### config.mk
export PLATFORM = asap7
export DESIGN_NAME = sr_pulse_driver
export DESIGN_NICKNAME = d
export VERILOG_FILES = /design/src/rtl/sr_pulse_pkg.sv /design/src/rtl/sr_debounce.sv /design/src/rtl/sr_pulse_driver.sv
export SDC_FILE = /design/constraint.sdc
export NUM_CORES = 1
export LEC_CHECK = 0
export BUFFER_PORTS_ARGS = -buffer_cell BUFx2_ASAP7_75t_R
export CAP_MARGIN = 20
export CORE_UTILIZATION = 57
export CORNER = BC
export CTS_CLUSTER_SIZE = 16
export DETAILED_ROUTE_END_ITERATION = 8
export GPL_TIMING_DRIVEN = 0
export PLACE_DENSITY = 0.78
export SETUP_SLACK_MARGIN = 15.0
export SLEW_MARGIN = 30
export SYNTH_ARGS = -nofsm -noshare
export SYNTH_HDL_FRONTEND = slang
export SYNTH_SLANG_ARGS = --single-unit
### constraint.sdc
# times in ps, capacitances in fF
create_clock -name clock -period 150 [get_ports clock]
set_input_delay 0 -clock clock [delete_from_list [all_inputs] [get_ports clock]]
set_output_delay 0 -clock clock [all_outputs]
set_load 2 [all_outputs]
### src/rtl/sr_pulse_pkg.sv
// rtl/sr_pulse_pkg.sv - shared state encoding and default timing constants for sr_pulse_driver
package sr_pulse_pkg;

  typedef enum logic [1:0] {
    IDLE    = 2'd0,
    PULSE_S = 2'd1,
    PULSE_R = 2'd2,
    GAP     = 2'd3
  } sr_state_t;

  localparam int DEF_DEBOUNCE_CYCLES = 4;
  localparam int DEF_PULSE_CYCLES    = 2;

endpackage

### src/rtl/sr_debounce.sv
// rtl/sr_debounce.sv - 2-FF synchroniser, counting debouncer and rising-edge strobe for one raw input
module sr_debounce
  import sr_pulse_pkg::*;
#(
  parameter int DEBOUNCE_CYCLES = DEF_DEBOUNCE_CYCLES
) (
  input  logic clock,
  input  logic reset_n,
  input  logic raw_in,
  output logic rise
);

  localparam int CW = $clog2(DEBOUNCE_CYCLES + 1);
  localparam logic [CW-1:0] CNT_LAST = CW'(DEBOUNCE_CYCLES - 1);

  logic          sync1_q, sync1_d;
  logic          sync2_q, sync2_d;
  logic          deb_q, deb_d;
  logic          deb_prev_q, deb_prev_d;
  logic [CW-1:0] cnt_q, cnt_d;

  // A level change is accepted only after DEBOUNCE_CYCLES consecutive differing samples.
  always_comb begin
    sync1_d    = raw_in;
    sync2_d    = sync1_q;
    deb_d      = deb_q;
    cnt_d      = '0;
    deb_prev_d = deb_q;
    if (sync2_q != deb_q) begin
      if (cnt_q == CNT_LAST) begin
        deb_d = sync2_q;
      end else begin
        cnt_d = cnt_q + 1'b1;
      end
    end
  end

  always_ff @(posedge clock or negedge reset_n) begin
    if (!reset_n) begin
      sync1_q    <= 1'b0;
      sync2_q    <= 1'b0;
      deb_q      <= 1'b0;
      deb_prev_q <= 1'b0;
      cnt_q      <= '0;
    end else begin
      sync1_q    <= sync1_d;
      sync2_q    <= sync2_d;
      deb_q      <= deb_d;
      deb_prev_q <= deb_prev_d;
      cnt_q      <= cnt_d;
    end
  end

  assign rise = deb_q & ~deb_prev_q;

endmodule

### src/rtl/sr_pulse_driver.sv
// rtl/sr_pulse_driver.sv - debounced set/reset requests to mutually exclusive s/r pulses; SR_CONFLICT_CNT_EN adds conflict_cnt
module sr_pulse_driver
  import sr_pulse_pkg::*;
#(
  parameter int DEBOUNCE_CYCLES = DEF_DEBOUNCE_CYCLES,
  parameter int PULSE_CYCLES    = DEF_PULSE_CYCLES,
  parameter int CNT_W           = 8
) (
  input  logic             clock,
  input  logic             reset_n,
  input  logic             set_in,
  input  logic             reset_in,
  output logic             s,
  output logic             r,
  output logic             busy,
  output logic             conflict
`ifdef SR_CONFLICT_CNT_EN
  ,
  output logic [CNT_W-1:0] conflict_cnt
`endif
);

  localparam int PW = $clog2(PULSE_CYCLES + 1);
  localparam logic [PW-1:0] P_LAST = PW'(PULSE_CYCLES - 1);

  logic set_req, reset_req;

  sr_debounce #(.DEBOUNCE_CYCLES(DEBOUNCE_CYCLES)) u_deb_set (
    .clock  (clock),
    .reset_n(reset_n),
    .raw_in (set_in),
    .rise   (set_req)
  );

  sr_debounce #(.DEBOUNCE_CYCLES(DEBOUNCE_CYCLES)) u_deb_reset (
    .clock  (clock),
    .reset_n(reset_n),
    .raw_in (reset_in),
    .rise   (reset_req)
  );

  sr_state_t     state_q, state_d;
  logic [PW-1:0] pcnt_q, pcnt_d;
  logic          s_q, s_d, r_q, r_d, busy_q, busy_d, conflict_q, conflict_d;

  // Requests are only looked at in IDLE, so anything arriving mid-pulse is dropped.
  always_comb begin
    state_d    = state_q;
    pcnt_d     = pcnt_q;
    s_d        = 1'b0;
    r_d        = 1'b0;
    conflict_d = 1'b0;
    case (state_q)
      IDLE: begin
        pcnt_d = '0;
        if (set_req && reset_req) begin
          conflict_d = 1'b1;
        end else if (set_req) begin
          state_d = PULSE_S;
          s_d     = 1'b1;
        end else if (reset_req) begin
          state_d = PULSE_R;
          r_d     = 1'b1;
        end
      end
      PULSE_S, PULSE_R: begin
        if (pcnt_q == P_LAST) begin
          state_d = GAP;
          pcnt_d  = '0;
        end else begin
          pcnt_d = pcnt_q + 1'b1;
          s_d    = (state_q == PULSE_S);
          r_d    = (state_q == PULSE_R);
        end
      end
      GAP:     state_d = IDLE;
      default: state_d = IDLE;
    endcase
    busy_d = (state_d != IDLE);
  end

  always_ff @(posedge clock or negedge reset_n) begin
    if (!reset_n) begin
      state_q    <= IDLE;
      pcnt_q     <= '0;
      s_q        <= 1'b0;
      r_q        <= 1'b0;
      busy_q     <= 1'b0;
      conflict_q <= 1'b0;
    end else begin
      state_q    <= state_d;
      pcnt_q     <= pcnt_d;
      s_q        <= s_d;
      r_q        <= r_d;
      busy_q     <= busy_d;
      conflict_q <= conflict_d;
    end
  end

  assign s        = s_q;
  assign r        = r_q;
  assign busy     = busy_q;
  assign conflict = conflict_q;

`ifdef SR_CONFLICT_CNT_EN
  logic [CNT_W-1:0] ccnt_q, ccnt_d;

  always_comb begin
    ccnt_d = ccnt_q;
    if (conflict_d && (ccnt_q != {CNT_W{1'b1}})) begin
      ccnt_d = ccnt_q + 1'b1;
    end
  end

  always_ff @(posedge clock or negedge reset_n) begin
    if (!reset_n) begin
      ccnt_q <= '0;
    end else begin
      ccnt_q <= ccnt_d;
    end
  end

  assign conflict_cnt = ccnt_q;
`endif

endmodule

== After elaboration in Yosys (flattened, before gate mapping) ==
Cells that the tools add are included.

* $add $sub $neg: 3
* Equal/unequal tests: 8
* Muxes and demuxes: 22
* Bitwise gates (word level): 4
* Reduce and logical (&&, ||, !) cells: 7

{| class="wikitable"
|+ Operators by type and width
! kind !! number
|-
| 3-bit 2-to-1 mux || 4
|-
| 2-bit 2-to-1 mux || 5
|-
| 1-bit 2-to-1 mux || 9
|-
| 3-bit by 1-bit adder with 3-bit output (second input constant) || 2
|-
| 3-bit by 2-bit equality test with 1-bit output (second input constant) || 2
|-
| 2-bit one-hot mux with 3 select lines || 1
|-
| 2-bit by 1-bit equality test with 1-bit output (second input constant) || 2
|-
| 2-bit equality test (second input constant) || 2
|-
| 1-bit one-hot mux with 2 select lines || 2
|-
| 2-bit one-hot mux with 2 select lines || 1
|-
| 2-bit AND reduction || 2
|-
| 2-bit nonzero test || 2
|-
| 2-bit by 1-bit adder with 2-bit output (second input constant) || 1
|-
| 1-bit bitwise AND || 2
|-
| 2-bit zero test || 1
|-
| 1-bit != test || 2
|-
| 1-bit NOT || 2
|-
| 2-bit OR reduction || 1
|-
| 1-bit logical AND || 1
|}

* Register bits after elaboration: 22
* Input bits: 4
* Output and inout port bits: 4
* Word-level logic and storage cells: 60

== Depth between registers and ports, before layout ==
Gate-level depths: netlist of run 1.

* Word-level depth: 7
* Depth in mapped cells: 4

== Cells and area by module ==
From an unflattened synthesis of run 1, not the netlist that was laid out.

* Cells, all modules: 80
* Area, all modules: 13.632 um^2

{| class="wikitable"
|+ By module, submodules not included
! module !! instances !! cells each !! area an instance (um^2) !! seq. area each (um^2)
|-
| sr_debounce || 2 || 21 || 3.907 || 2.654
|-
| sr_pulse_driver || 1 || 38 || 5.817 || 3.033
|}

== Worst setup path before layout of run 1 ==
Ideal clock, no wire load.

* Kind: register to register
* From: reg u_deb_reset.deb_q (netlist: u_deb_reset.deb_prev_d)
* To: reg u_deb_reset.cnt_q[2]
* Arrival: 108.6 ps
* Data required time: 135.2 ps
* Slack: 26.6 ps
* Stages on the path, launching flop included: 3
* Period minus slack after synthesis: 123.4 ps
* Path through: DFFASRHQNx1 -> XOR2x2 -> OA211x2

* Longest elaborated chain between the ends: 2

{| class="wikitable"
|+ RTL lines
! what !! line !! source
|-
| start: declaration || sr_debounce.sv:18 || <nowiki>logic deb_q, deb_d;</nowiki>
|-
| start signal: assignment || sr_debounce.sv:42 || <nowiki>deb_q <= 1'b0;</nowiki>
|-
| start signal: assignment || sr_debounce.sv:48 || <nowiki>deb_q <= deb_d;</nowiki>
|-
| 1-bit != test || sr_debounce.sv:29 || <nowiki>if (sync2_q != deb_q) begin</nowiki>
|-
| 3-bit 2-to-1 mux || sr_debounce.sv:29 ||
|-
| net u_deb_reset.cnt_d[2] || sr_debounce.sv:20 || <nowiki>logic [CW-1:0] cnt_q, cnt_d;</nowiki>
|-
| end signal: assignment || sr_debounce.sv:50 || <nowiki>cnt_q <= cnt_d;</nowiki>
|-
| end: declaration || sr_debounce.sv:20 ||
|}

The timed path passes the listed nets, and every way through them passes these cells.
A chain may end at the register's enable or synchronous reset.

== Worst setup path after layout of run 1 ==
* From: reg u_deb_set.deb_q (netlist: u_deb_set.deb_prev_d)
* To: reg busy_q (netlist: busy)

* Longest elaborated chain between the ends: 5
* Elaborated cells between the ends (all ways): 6

{| class="wikitable"
|+ RTL lines
! what !! line !! source
|-
| start: declaration || sr_debounce.sv:18 ||
|-
| start signal: assignment || sr_debounce.sv:42 ||
|-
| start signal: assignment || sr_debounce.sv:48 ||
|-
| 1-bit bitwise AND * || sr_debounce.sv:54 || <nowiki>assign rise = deb_q & ~deb_prev_q;</nowiki>
|-
| 2-bit 2-to-1 mux / 1-bit logical AND (equally long branches) || sr_pulse_driver.sv:58, sr_pulse_driver.sv:56 ||
|-
| 2-bit 2-to-1 mux * || sr_pulse_driver.sv:56 || <nowiki>if (set_req && reset_req) begin</nowiki>
|-
| 2-bit one-hot mux with 3 select lines * || sr_pulse_driver.sv:53 || <nowiki>case (state_q)</nowiki>
|-
| 2-bit nonzero test * || sr_pulse_driver.sv:79 || <nowiki>busy_d = (state_d != IDLE);</nowiki>
|-
| net busy_d || sr_pulse_driver.sv:44 || <nowiki>logic s_q, s_d, r_q, r_d, busy_q, busy_d, conflict_q, conflict_d;</nowiki>
|-
| end signal: assignment || sr_pulse_driver.sv:95 || <nowiki>busy_q <= busy_d;</nowiki>
|-
| end: declaration || sr_pulse_driver.sv:44 ||
|}

The timed path passes the listed nets; every way through them passes the cells marked *.

==> run metrics, run 1 <==
status finished clean; Hold Path Class primary input to async pin; Post-Syn Instances 79; area delta synth->final 25.4%; library cells used by synthesis 20; share of cells above drive strength 1 0.380; total clock sinks 22; commonest non-fill, non-tap cell in the layout BUFx2; Die Wd about 7 um; number of CTS-inserted buffers 3; post-layout util 0.770; row count 17; vias in the first global route roughly 780; fin. max-slew vios 0; Worst R2R Setup Slack 19 ps; first-pass GRT wire length approximately 320 um; Finished Cell Area 17.0 um^2; DP HPWL approximately 130 um; clk buf depth 2; total grt overflow 0; CP required roughly 170 ps; DR vias/cell slightly above 5; R2R Path End busy; register area share after synthesis 0.616; R2R depth 3; io pins 8; Power Density around 47000 mW/mm^2; CP Class register to register; CP Capture Type register; Ant. Diodes 0; Total GRT Usage 0.0517; Syn Area/Cell 0.171 um^2; pre-CTS WS between 20 and 25 ps; Max Clk Rate 7620 MHz; nets 127; total wire length approximately 180 um; via count around 800; CTS Root Cell BUFx2; Clock Latency Late Sink 34 ps; drc violations 0; post-DR wirelength/cell roughly 1.2 um; fillers 97; Max-Cap Viols 0; clock-pin slew on the worst setup and hold paths ~25 ps; Final period util 0.875; Pre-Repair DR Iteration Count 2; slew at the pin with the worst max-slew slack 67.1 ps; Seq cells post-synth 22; DRT iter0 DRCs 9; GPL Wtd Cong approximately 0.48; critical path launch point type register; Port Buffer Count 7; Max rail drop VDD about 16 mV; Fin Clk Skew 2.63 ps; Post-Layout Cell Count roughly 160; Final setup violation count 0; Core ar. 22.1 um^2; Mapped Area 13.5 um^2; Antenna Nets Post-Route 0; min cycle time layout 131 ps; worst-path fanout max 5; Leak Pwr around 7 nW; FF-to-FF Start u_deb_set.deb_prev_d; dpl cell area 16.0 um^2; setup TNS 0 ps; unrepaired setup endpoints after global routing no; CTS tree done; die area ~47 um^2; Final WS setup roughly 19 ps; Worst slew margin 0.790; Die Y 6.87 um; Placed Instances ~140; largest net degree at the start of global routing 23; Worst Path Arrival between 150 and 200 ps; Initial Util 0.614; YS warnings 1; final hold vios 0; leading cell types in the layout, fill and taps excluded BUFx2, DFFASRHQNx1, TIEHIx1, INVx1, OA211x2; CTS HTree Levels 1
==> worst max-delay path by stage <==
stage | from | end | slack [ps]
finish | u_deb_set.deb_prev_d | busy | 19
global route | u_deb_set.deb_prev_d | busy | 16
CTS | u_deb_set.deb_prev_d | busy | 19
detailed placement | u_deb_reset.deb_prev_d | u_deb_reset.cnt_q[2] | 22
global placement | u_deb_reset.deb_prev_d | u_deb_reset.cnt_q[2] | 22
floorplan | u_deb_reset.deb_prev_d | u_deb_reset.cnt_q[2] | 27
==> flip-flops by register name, indices dropped and copies added (netlist names) <==
signal	count
u_deb_set.deb_prev_d	1
u_deb_reset.sync2_q	1
busy	1
u_deb_reset.deb_prev_q	1
u_deb_set.sync1_q	1
s	1
u_deb_set.cnt_q	3
u_deb_set.sync2_q	1
u_deb_reset.cnt_q	3
u_deb_reset.deb_prev_d	1
r	1
conflict	1
u_deb_set.deb_prev_q	1
pcnt_q	2
state_q	2
u_deb_reset.sync1_q	1
==> metal layers <==
| layer | global-route usage | wire [um] |
|---|---|---|
| M7 | 0 | 0 |
| M6 | 0 | 0 |
| M5 | 0.0158 | 1 |
| M4 | 0.0146 | 14 |
| M3 | 0.111 | 100 |
| M2 | 0.109 | 65 |
==> cells by family (layout without fill, tap and decap cells) <==
logic type                 Yosys count  after routing  share of synthesized area
DFF                                 22             22                      0.616
other                                1             22                    0.00323
and+or+nand+nor                     20             20                      0.130
adders and majority gates            1              1                    0.00969
AOI/OAI and AO/OA                   12             12                      0.113
xor gates and xnor gates             5              5                     0.0592
buffers and inverters               18             39                     0.0689
==> critical path: stages, from the launching register on <==
cell and delay (ps):
DFFASRHQNx1 64, INVx4 10, OA211x2 23, OA31x2 22
==> power by group <==
| part | switching [W] | internal (W) |
|---|---|---|
| clock network | 0.0000609 | 0.0000275 |
| registers | 0.0000686 | 0.000293 |
| logic | 0.000150 | 0.000204 |
==> Yosys cell counts <==
| cell type | number | share of area |
|---|---|---|
| AND2x2 | 5 | 0.032 |
| AND3x1 | 5 | 0.032 |
| AO21x1 | 1 | 0.0065 |
| AOI21x1 | 2 | 0.017 |
| BUFx2 | 2 | 0.011 |
| DFFASRHQNx1 | 22 | 0.62 |
| INVx1 | 14 | 0.045 |
| INVx4 | 2 | 0.013 |
| MAJx2 | 1 | 0.0097 |
| NAND2x1 | 3 | 0.019 |
| NOR2x1 | 3 | 0.019 |
| OA211x2 | 6 | 0.052 |
| OA22x2 | 2 | 0.022 |
| OA31x2 | 1 | 0.016 |
| OR2x2 | 1 | 0.0065 |
| OR3x1 | 2 | 0.013 |
| OR4x1 | 1 | 0.0075 |
| TIEHIx1 | 1 | 0.0032 |
| XNOR2x2 | 1 | 0.012 |
| XOR2x2 | 4 | 0.047 |
==> repair_timing <==
| item | 4_1_cts | 5_1_grt |
|---|---|---|
| hold buffers | 11 | 0 |
| hold endpoints to repair | 24 | 0 |
| setup buffers | 0 | 0 |
| gates resized for setup | 0 | 0 |
| setup endpoints to repair | 0 | 0 |
==> stage by stage <==
stage          total power [W]  hold slack [ps]
2_1_floorplan         0.000665            -16.9
3_3_place_gp          0.000706             1.02
3_5_place_dp          0.000714             1.11
4_1_cts               0.000805             6.26
5_1_grt               0.000835             7.93
6_report              0.000805             7.53
==> area by class of cell <==
class / instances / area (um^2) / area share
flip-flops and latches: 22 / 8.34 / 0.491
multi-input cells: 38 / 4.23 / 0.249
repair buffers: 18 / 1.31 / 0.0773
well taps: 34 / 0.991 / 0.0584
tie cells: 22 / 0.962 / 0.0567
inverters: 16 / 0.787 / 0.0464
clock buffers: 3 / 0.219 / 0.0129
plain buffers: 2 / 0.146 / 0.00858
(Power assumes the default switching activity.)
==> run 2: changes to the inputs <==
--- a/config.mk
+++ b/config.mk
@@ -7,12 +7,12 @@
 export LEC_CHECK = 0
 export BUFFER_PORTS_ARGS = -buffer_cell BUFx2_ASAP7_75t_R
 export CAP_MARGIN = 20
-export CORE_UTILIZATION = 57
+export CORE_UTILIZATION = 60
 export CORNER = BC
 export CTS_CLUSTER_SIZE = 16
 export DETAILED_ROUTE_END_ITERATION = 8
 export GPL_TIMING_DRIVEN = 0
-export PLACE_DENSITY = 0.78
+export PLACE_DENSITY = 0.81
 export SETUP_SLACK_MARGIN = 15.0
 export SLEW_MARGIN = 30
 export SYNTH_ARGS = -nofsm -noshare
==> constraint.sdc (replaced) <==
# times in ps, capacitances in fF
create_clock -name clock -period 160 [get_ports clock]
set_input_delay 0 -clock clock [delete_from_list [all_inputs] [get_ports clock]]
set_output_delay 0 -clock clock [all_outputs]
set_load 2 [all_outputs]
==> run metrics, run 2 (synthesis results as in run 1) <==
status finished clean; gr busiest metal M3; setup bufs post-CTS 0 (unchanged); Antenna Nets Post-Route 0 (unchanged); CTS HTree Levels 1 (unchanged); Final period util 0.830 (-0.0448); number of CTS-inserted buffers 3 (unchanged); die area 45.6 um^2 (-3.5%); first-pass GRT wire length 328 um (+1.9%); drc violations 0 (unchanged); CP required 182 ps (+10 ps); Hold Buf Count CTS 11 (unchanged); DP HPWL 121 um (-5.3%); DRT iter0 DRCs 13 (+4); largest net degree at the start of global routing 23 (unchanged); Leak Pwr 7.34 nW (+2.1%); Initial Util 0.628 (+0.0141); Clock Latency Late Sink 34 ps (about the same); Die Wd 6.75 um (-1.8%); total clock sinks 22 (unchanged); Die Y 6.75 um (-1.8%); vias in the first global route 772 (-0.90%); M4 Use GR 0.0212 (+0.00659); area of the multi-input gates 4.23 um^2 (unchanged); DR vias/cell 5.16 (+2.2%); Hold Path Class primary input to async pin; final hold vios 0 (unchanged); post-CTS resize count 0 (unchanged); leading cell types in the layout, fill and taps excluded BUFx2, DFFASRHQNx1, TIEHIx1, INVx1, OA211x2; post-DR wirelength/cell 1.17 um (about the same); commonest non-fill, non-tap cell in the layout BUFx2; Max-Cap Viols 0 (unchanged); M3 Resource Use GR 0.130 (+0.0191); Total GRT Usage 0.0596 (+0.00795); area delta synth->final 26.7%; Core ar. 21.6 um^2 (-2.2%); Max Clk Rate 7530 MHz (-1.2%); via count 805 (+2.8%); GRT M2 Usage 0.119 (+0.00995); worst hold slack 4.15 ps (-3.38 ps); nets 127 (unchanged); io pins 8 (unchanged); CTS Root Cell BUFx2; CP Class register to register; Worst Path Arrival 155 ps (+2 ps); Final setup violation count 0 (unchanged); GPL Wtd Cong 0.476 (-0.38%); slew at the pin with the worst max-slew slack 67.0 ps (-0.129 ps); row count 17 (unchanged); total wire length 182 um (+0.55%); Power Density 45800 mW/mm^2 (-3.4%); biggest regs u_deb_reset.cnt_q x3, u_deb_set.cnt_q x3; CTS tree done; fin. max-slew vios 0 (unchanged); CP Capture Type register; Ant. Diodes 0 (unchanged); min cycle time layout 133 ps (+1.58 ps); worst-path fanout max 5 (unchanged); Worst slew margin 0.791 (about the same); Fin Clk Skew 2.87 ps (+0.239 ps); Max rail drop VDD 15.5 mV (-2.8%); total grt overflow 0 (unchanged); clk buf depth 2 (unchanged); setup TNS 0 ps (unchanged); Pre-Repair DR Iteration Count 2 (unchanged); fillers 99 (+2.1%); unrepaired setup endpoints after global routing no; share of cells above drive strength 1 0.385 (+0.00508); critical path launch point type register; sequential cell area 8.34 um^2 (unchanged); clock-pin slew on the worst setup and hold paths 27 ps (+2 ps); Port Buffer Count 7 (unchanged)
run 2: cell count changes in the layout (fill, tap and decap cells not counted):
cell / delta
BUFx8: +1
run 2: final timing paths:
path / slack [ps] / to / startpoint / depth (start not counted)
max: 27 / u_deb_reset.cnt_q[2] / u_deb_reset.deb_prev_d / 2
min: 4 / r / reset_n / 4
max reg2reg: 27 / u_deb_reset.cnt_q[2] / u_deb_reset.deb_prev_d / 2
min reg2reg: 32 / u_deb_set.sync2_q / u_deb_set.sync1_q / 1
max in group asynchronous: 138 / u_deb_reset.cnt_q[0] / reset_n / 4
min in group clock: 9 / u_deb_reset.sync1_q / reset_in / 5
run 2: layout make-up:
class                      count  area share
inverter                      16      0.0459
sequential                    22       0.486
timing repair buffer          18      0.0765
tie                           22      0.0561
tap                           34      0.0578
multi-input combinational     38       0.246
clock buffer                   4      0.0229
buffer                         2     0.00850
run 2: metrics by stage:
stage / std cells / util / setup slack, ps / area (um^2) / total power [W]
2_1_floorplan: 100 / - / 36.6 / 14.5 / 0.000623
3_3_place_gp: 141 / 0.740 / 33.0 / 16.0 / 0.000660
3_5_place_dp: 141 / 0.740 / 31.1 / 16.0 / 0.000669
4_1_cts: 156 / 0.796 / 27.4 / 17.2 / 0.000785
5_1_grt: 156 / 0.796 / 23.2 / 17.2 / 0.000815
6_report: 156 / 0.796 / 27.2 / 17.2 / 0.000785
run 2: layer usage:
| metal | wire, um | vias up |
|---|---|---|
| M1 | - | 312 |
| M6 | 0 | 0 |
| M3 | 101 | 36 |
| M2 | 60 | 452 |
| M5 | 3 | 0 |
| M7 | 0 | - |
| M4 | 17 | 5 |
run 2: critical path: stages (launching register included):
cell and delay, ps:
DFFASRHQNx1 64, XOR2x2 36, OA211x2 20
run 2: power by group:
group / leakage [nW] / internal (W) / switching, W
Clock: 0.283 / 0.0000536 / 0.0000600
Combinational: 4.55 / 0.000191 / 0.000142
Sequential: 2.50 / 0.000275 / 0.0000632
==> run 3: changes to the inputs <==
--- a/config.mk
+++ b/config.mk
@@ -5,14 +5,15 @@
 export SDC_FILE = /design/constraint.sdc
 export NUM_CORES = 1
 export LEC_CHECK = 0
+export ABC_AREA = 1
 export BUFFER_PORTS_ARGS = -buffer_cell BUFx2_ASAP7_75t_R
 export CAP_MARGIN = 20
-export CORE_UTILIZATION = 60
+export CORE_UTILIZATION = 52
 export CORNER = BC
 export CTS_CLUSTER_SIZE = 16
 export DETAILED_ROUTE_END_ITERATION = 8
 export GPL_TIMING_DRIVEN = 0
-export PLACE_DENSITY = 0.81
+export PLACE_DENSITY = 0.75
 export SETUP_SLACK_MARGIN = 15.0
 export SLEW_MARGIN = 30
 export SYNTH_ARGS = -nofsm -noshare
==> constraint.sdc (replaced) <==
# times in ps, capacitances in fF
create_clock -name clock -period 120 [get_ports clock]
set_input_delay 0 -clock clock [delete_from_list [all_inputs] [get_ports clock]]
set_output_delay 0 -clock clock [all_outputs]
set_load 2 [all_outputs]
==> run metrics, run 3 <==
status finished with violations; failing checks setup timing; largest net degree at the start of global routing 23 (unchanged); Syn Area/Cell 0.170 um^2 (-0.58%); fillers 130 (+31%); YS warnings 1 (unchanged); total clock sinks 22 (unchanged); fin. max-slew vios 0 (unchanged); CTS HTree Levels 1 (unchanged); DP HPWL 123 um (+1.2%); Seq cells post-synth 22 (unchanged); CTS Root Cell BUFx2; CP required 146 ps (-36 ps); CP Depth 3 (+1); Core ar. 24.7 um^2 (+14%); DRT iter0 DRCs 6 (-7); top cell type's share of synthesized area 0.604 (-0.0117); Fin Clk Skew 3.92 ps (+1.05 ps); Crit path buffers/inverters 1 (+1); Finished Cell Area 18.3 um^2 (+6.5%); M3 WL 107 um (+5.9%); Antenna Nets Post-Route 0 (unchanged); unrepaired setup endpoints after global routing yes; nets 137 (+7.9%); Worst Path Arrival 156 ps (about the same); Worst slew margin 0.785 (-0.00555); Final WS setup -9.94 ps (-37.2 ps); DRT M2 WL 59 um (-1.7%); Final period util 1.08 (+0.253); M4 Use GR 0.0174 (-0.00380); gr busiest metal M3; Area contributors post-synth DFFASRHQNx1, NAND2x2, INVx1, NOR2x2, OAI21x1; vias in the first global route 797 (+3.2%); Leak Pwr 8.17 nW (+11%); clk buf depth 2 (unchanged); Main synth FF type DFFASRHQNx1; Clock Latency Late Sink 36 ps (+2 ps); CP Class register to register; cell family with most CP delay flip-flops; worst-path fanout max 3 (-2); via count 790 (-1.9%); switching power total 0.000445 W (+68%); synth cell count leaders DFFASRHQNx1, INVx1, NAND2x1, NAND2x2, OAI21x1; Mapped Area 13.8 um^2 (+1.9%); total wire length 186 um (+2.2%); clock-pin slew on the worst setup and hold paths 29 ps (+3 ps); total chip power 0.00108 W (+38%); cell with the most instances after synthesis DFFASRHQNx1; total grt overflow 0 (unchanged); GRT M2 Usage 0.0945 (-0.0247); Worst R2R Setup Slack -10 ps (-37 ps); Combinational Power Share 0.500 (+0.075); Initial Util 0.560 (-0.0684); critical path launch point type register; CTS tree done; FFs w/ async S/R, synth 1.00 (unchanged); first-pass GRT wire length 323 um (-1.5%); M3 Resource Use GR 0.109 (-0.0210); post-DR wirelength/cell 1.11 um (-5.1%); Max Clk Rate 7700 MHz (+2.2%); Sw Ratio 0.411 (+0.0727); Total GRT Usage 0.0506 (-0.00906); Max-Cap Viols 0 (unchanged); Die Wd 7.15 um (+5.9%); GPL Wtd Cong 0.486 (+2.1%); DR vias/cell 4.70 (-8.9%); slowest cell delay on critical path 57 ps (-7 ps); slew at the pin with the worst max-slew slack 68.8 ps (+1.78 ps); final hold vios 0 (unchanged); Post-Syn Instances 81 (+2.5%); top cell type by total area after synthesis DFFASRHQNx1; R2R depth 3 (+1); Hold Path Class primary input to async pin; area delta synth->final 32.3%; sequential share of power 0.384 (-0.047); dpl cell area 16.3 um^2 (+2.0%); io pins 8 (unchanged); Pre-Repair DR Iteration Count 2 (unchanged); library cells used by synthesis 20 (unchanged); Power Density 59300 mW/mm^2 (+30%); Port Buffer Count 7 (unchanged); register area share after synthesis 0.604 (-0.0117); internal power 0.000639 W (+23%); min cycle time layout 130 ps (-2.85 ps); Ant. Diodes 0 (unchanged); drc violations 0 (unchanged); CP Capture Type register; post-layout util 0.741 (-0.0553); Die Y 7.15 um (+5.9%); worst-path cell chain BUFx3 > XOR2x2 > AND3x1; WL M4 11 um (-35%); leading cell types in the layout, fill and taps excluded DFFASRHQNx1, TIEHIx1, BUFx2, INVx1; row count 18 (+1); number of CTS-inserted buffers 3 (unchanged); critical path's slowest cell DFFASRHQNx1; share of cells above drive strength 1 0.409 (+0.0238); Final setup violation count 11 (+11); die area 51.2 um^2 (+12%); share of total power in the clock network 0.116 (-0.029); Max rail drop VDD 26.4 mV (+71%); biggest regs u_deb_reset.cnt_q x3, u_deb_set.cnt_q x3
-- run 3: changes by cell type after synthesis, sizes merged, moves of 2 or more --
| cell | change |
|---|---|
| AND2 | -3 |
| AO21 | +2 |
| BUF | -2 |
| INV | +3 |
| NAND2 | +9 |
| OA211 | -6 |
| OA22 | -2 |
| OAI21 | +5 |
| OR3 | -2 |
| XOR2 | -2 |
-- run 3: tightest hold or removal path: stages --
cell   delay [ps]
BUFx2          10
BUFx2          12
BUFx2          12
BUFx2          34
-- run 3: timing repair --
action                     CTS  global route
setup buffers                6             2
setup endpoints to repair   15            17
hold endpoints to repair    24             0
hold buffers                11             0
gates resized for setup      2             2
pin swaps                    7             5
-- run 3: final timing paths --
kind / startpoint / endpoint
setup / recovery: u_deb_set.deb_prev_d / u_deb_set.cnt_q[1]
hold / removal: reset_n / u_deb_reset.sync1_q
min in group clock: reset_in / u_deb_reset.sync1_q
max in group asynchronous: reset_n / pcnt_q[0]
setup reg to reg: u_deb_set.deb_prev_d / u_deb_set.cnt_q[1]
hold reg to reg: u_deb_set.sync1_q / u_deb_set.sync2_q
-- run 3: cell type report --
class,instances,area [um^2],share of cell area
clock buffer,3,0.219,0.0120
clock inverter,1,0.0729,0.00399
inverter,19,0.977,0.0535
multi-input combinational,39,4.48,0.245
sequential,22,8.34,0.457
tap,36,1.05,0.0575
tie,22,0.962,0.0527
timing repair buffer,26,2.17,0.119
-- run 3: logic make-up after synthesis --
group	after synthesis	share of synthesized area
xor+xnor	2	0.0232
other cells	1	0.00317
buf+inv	19	0.0697
compound gates	9	0.0718
flops	22	0.604
simple gates	28	0.228
-- run 3: power by group through the flow --
stage	logic, W	clock network (W)	registers, W
6_report	0.000542	0.000126	0.000416
5_1_grt	0.000566	0.000137	0.000422
3_3_place_gp	0.000421	0	0.000441
3_5_place_dp	0.000426	0	0.000444
2_1_floorplan	0.000380	0	0.000436
4_1_cts	0.000523	0.000129	0.000416
-- run 3: metrics by stage --
| step | setup TNS [ps] | hold WS (ps) | cells | setup WS [ps] |
|---|---|---|---|---|
| finish | -55.0 | 3.31 | 168 | -9.94 |
| global route | -93.3 | 3.01 | 168 | -14.7 |
| CTS | -45.8 | 2.81 | 166 | -9.39 |
| detailed placement | -65.0 | 1.11 | 145 | -15.9 |
| global placement | -56.5 | 1.03 | 145 | -14.3 |
| floorplan | -42.1 | -16.9 | 102 | -11.4 |
-- run 3: metal layers --
metal,vias up,share of wire
M1,322,-
M2,434,0.32
M3,25,0.58
M4,9,0.059
M5,0,0.043
M6,0,0
M7,-,0
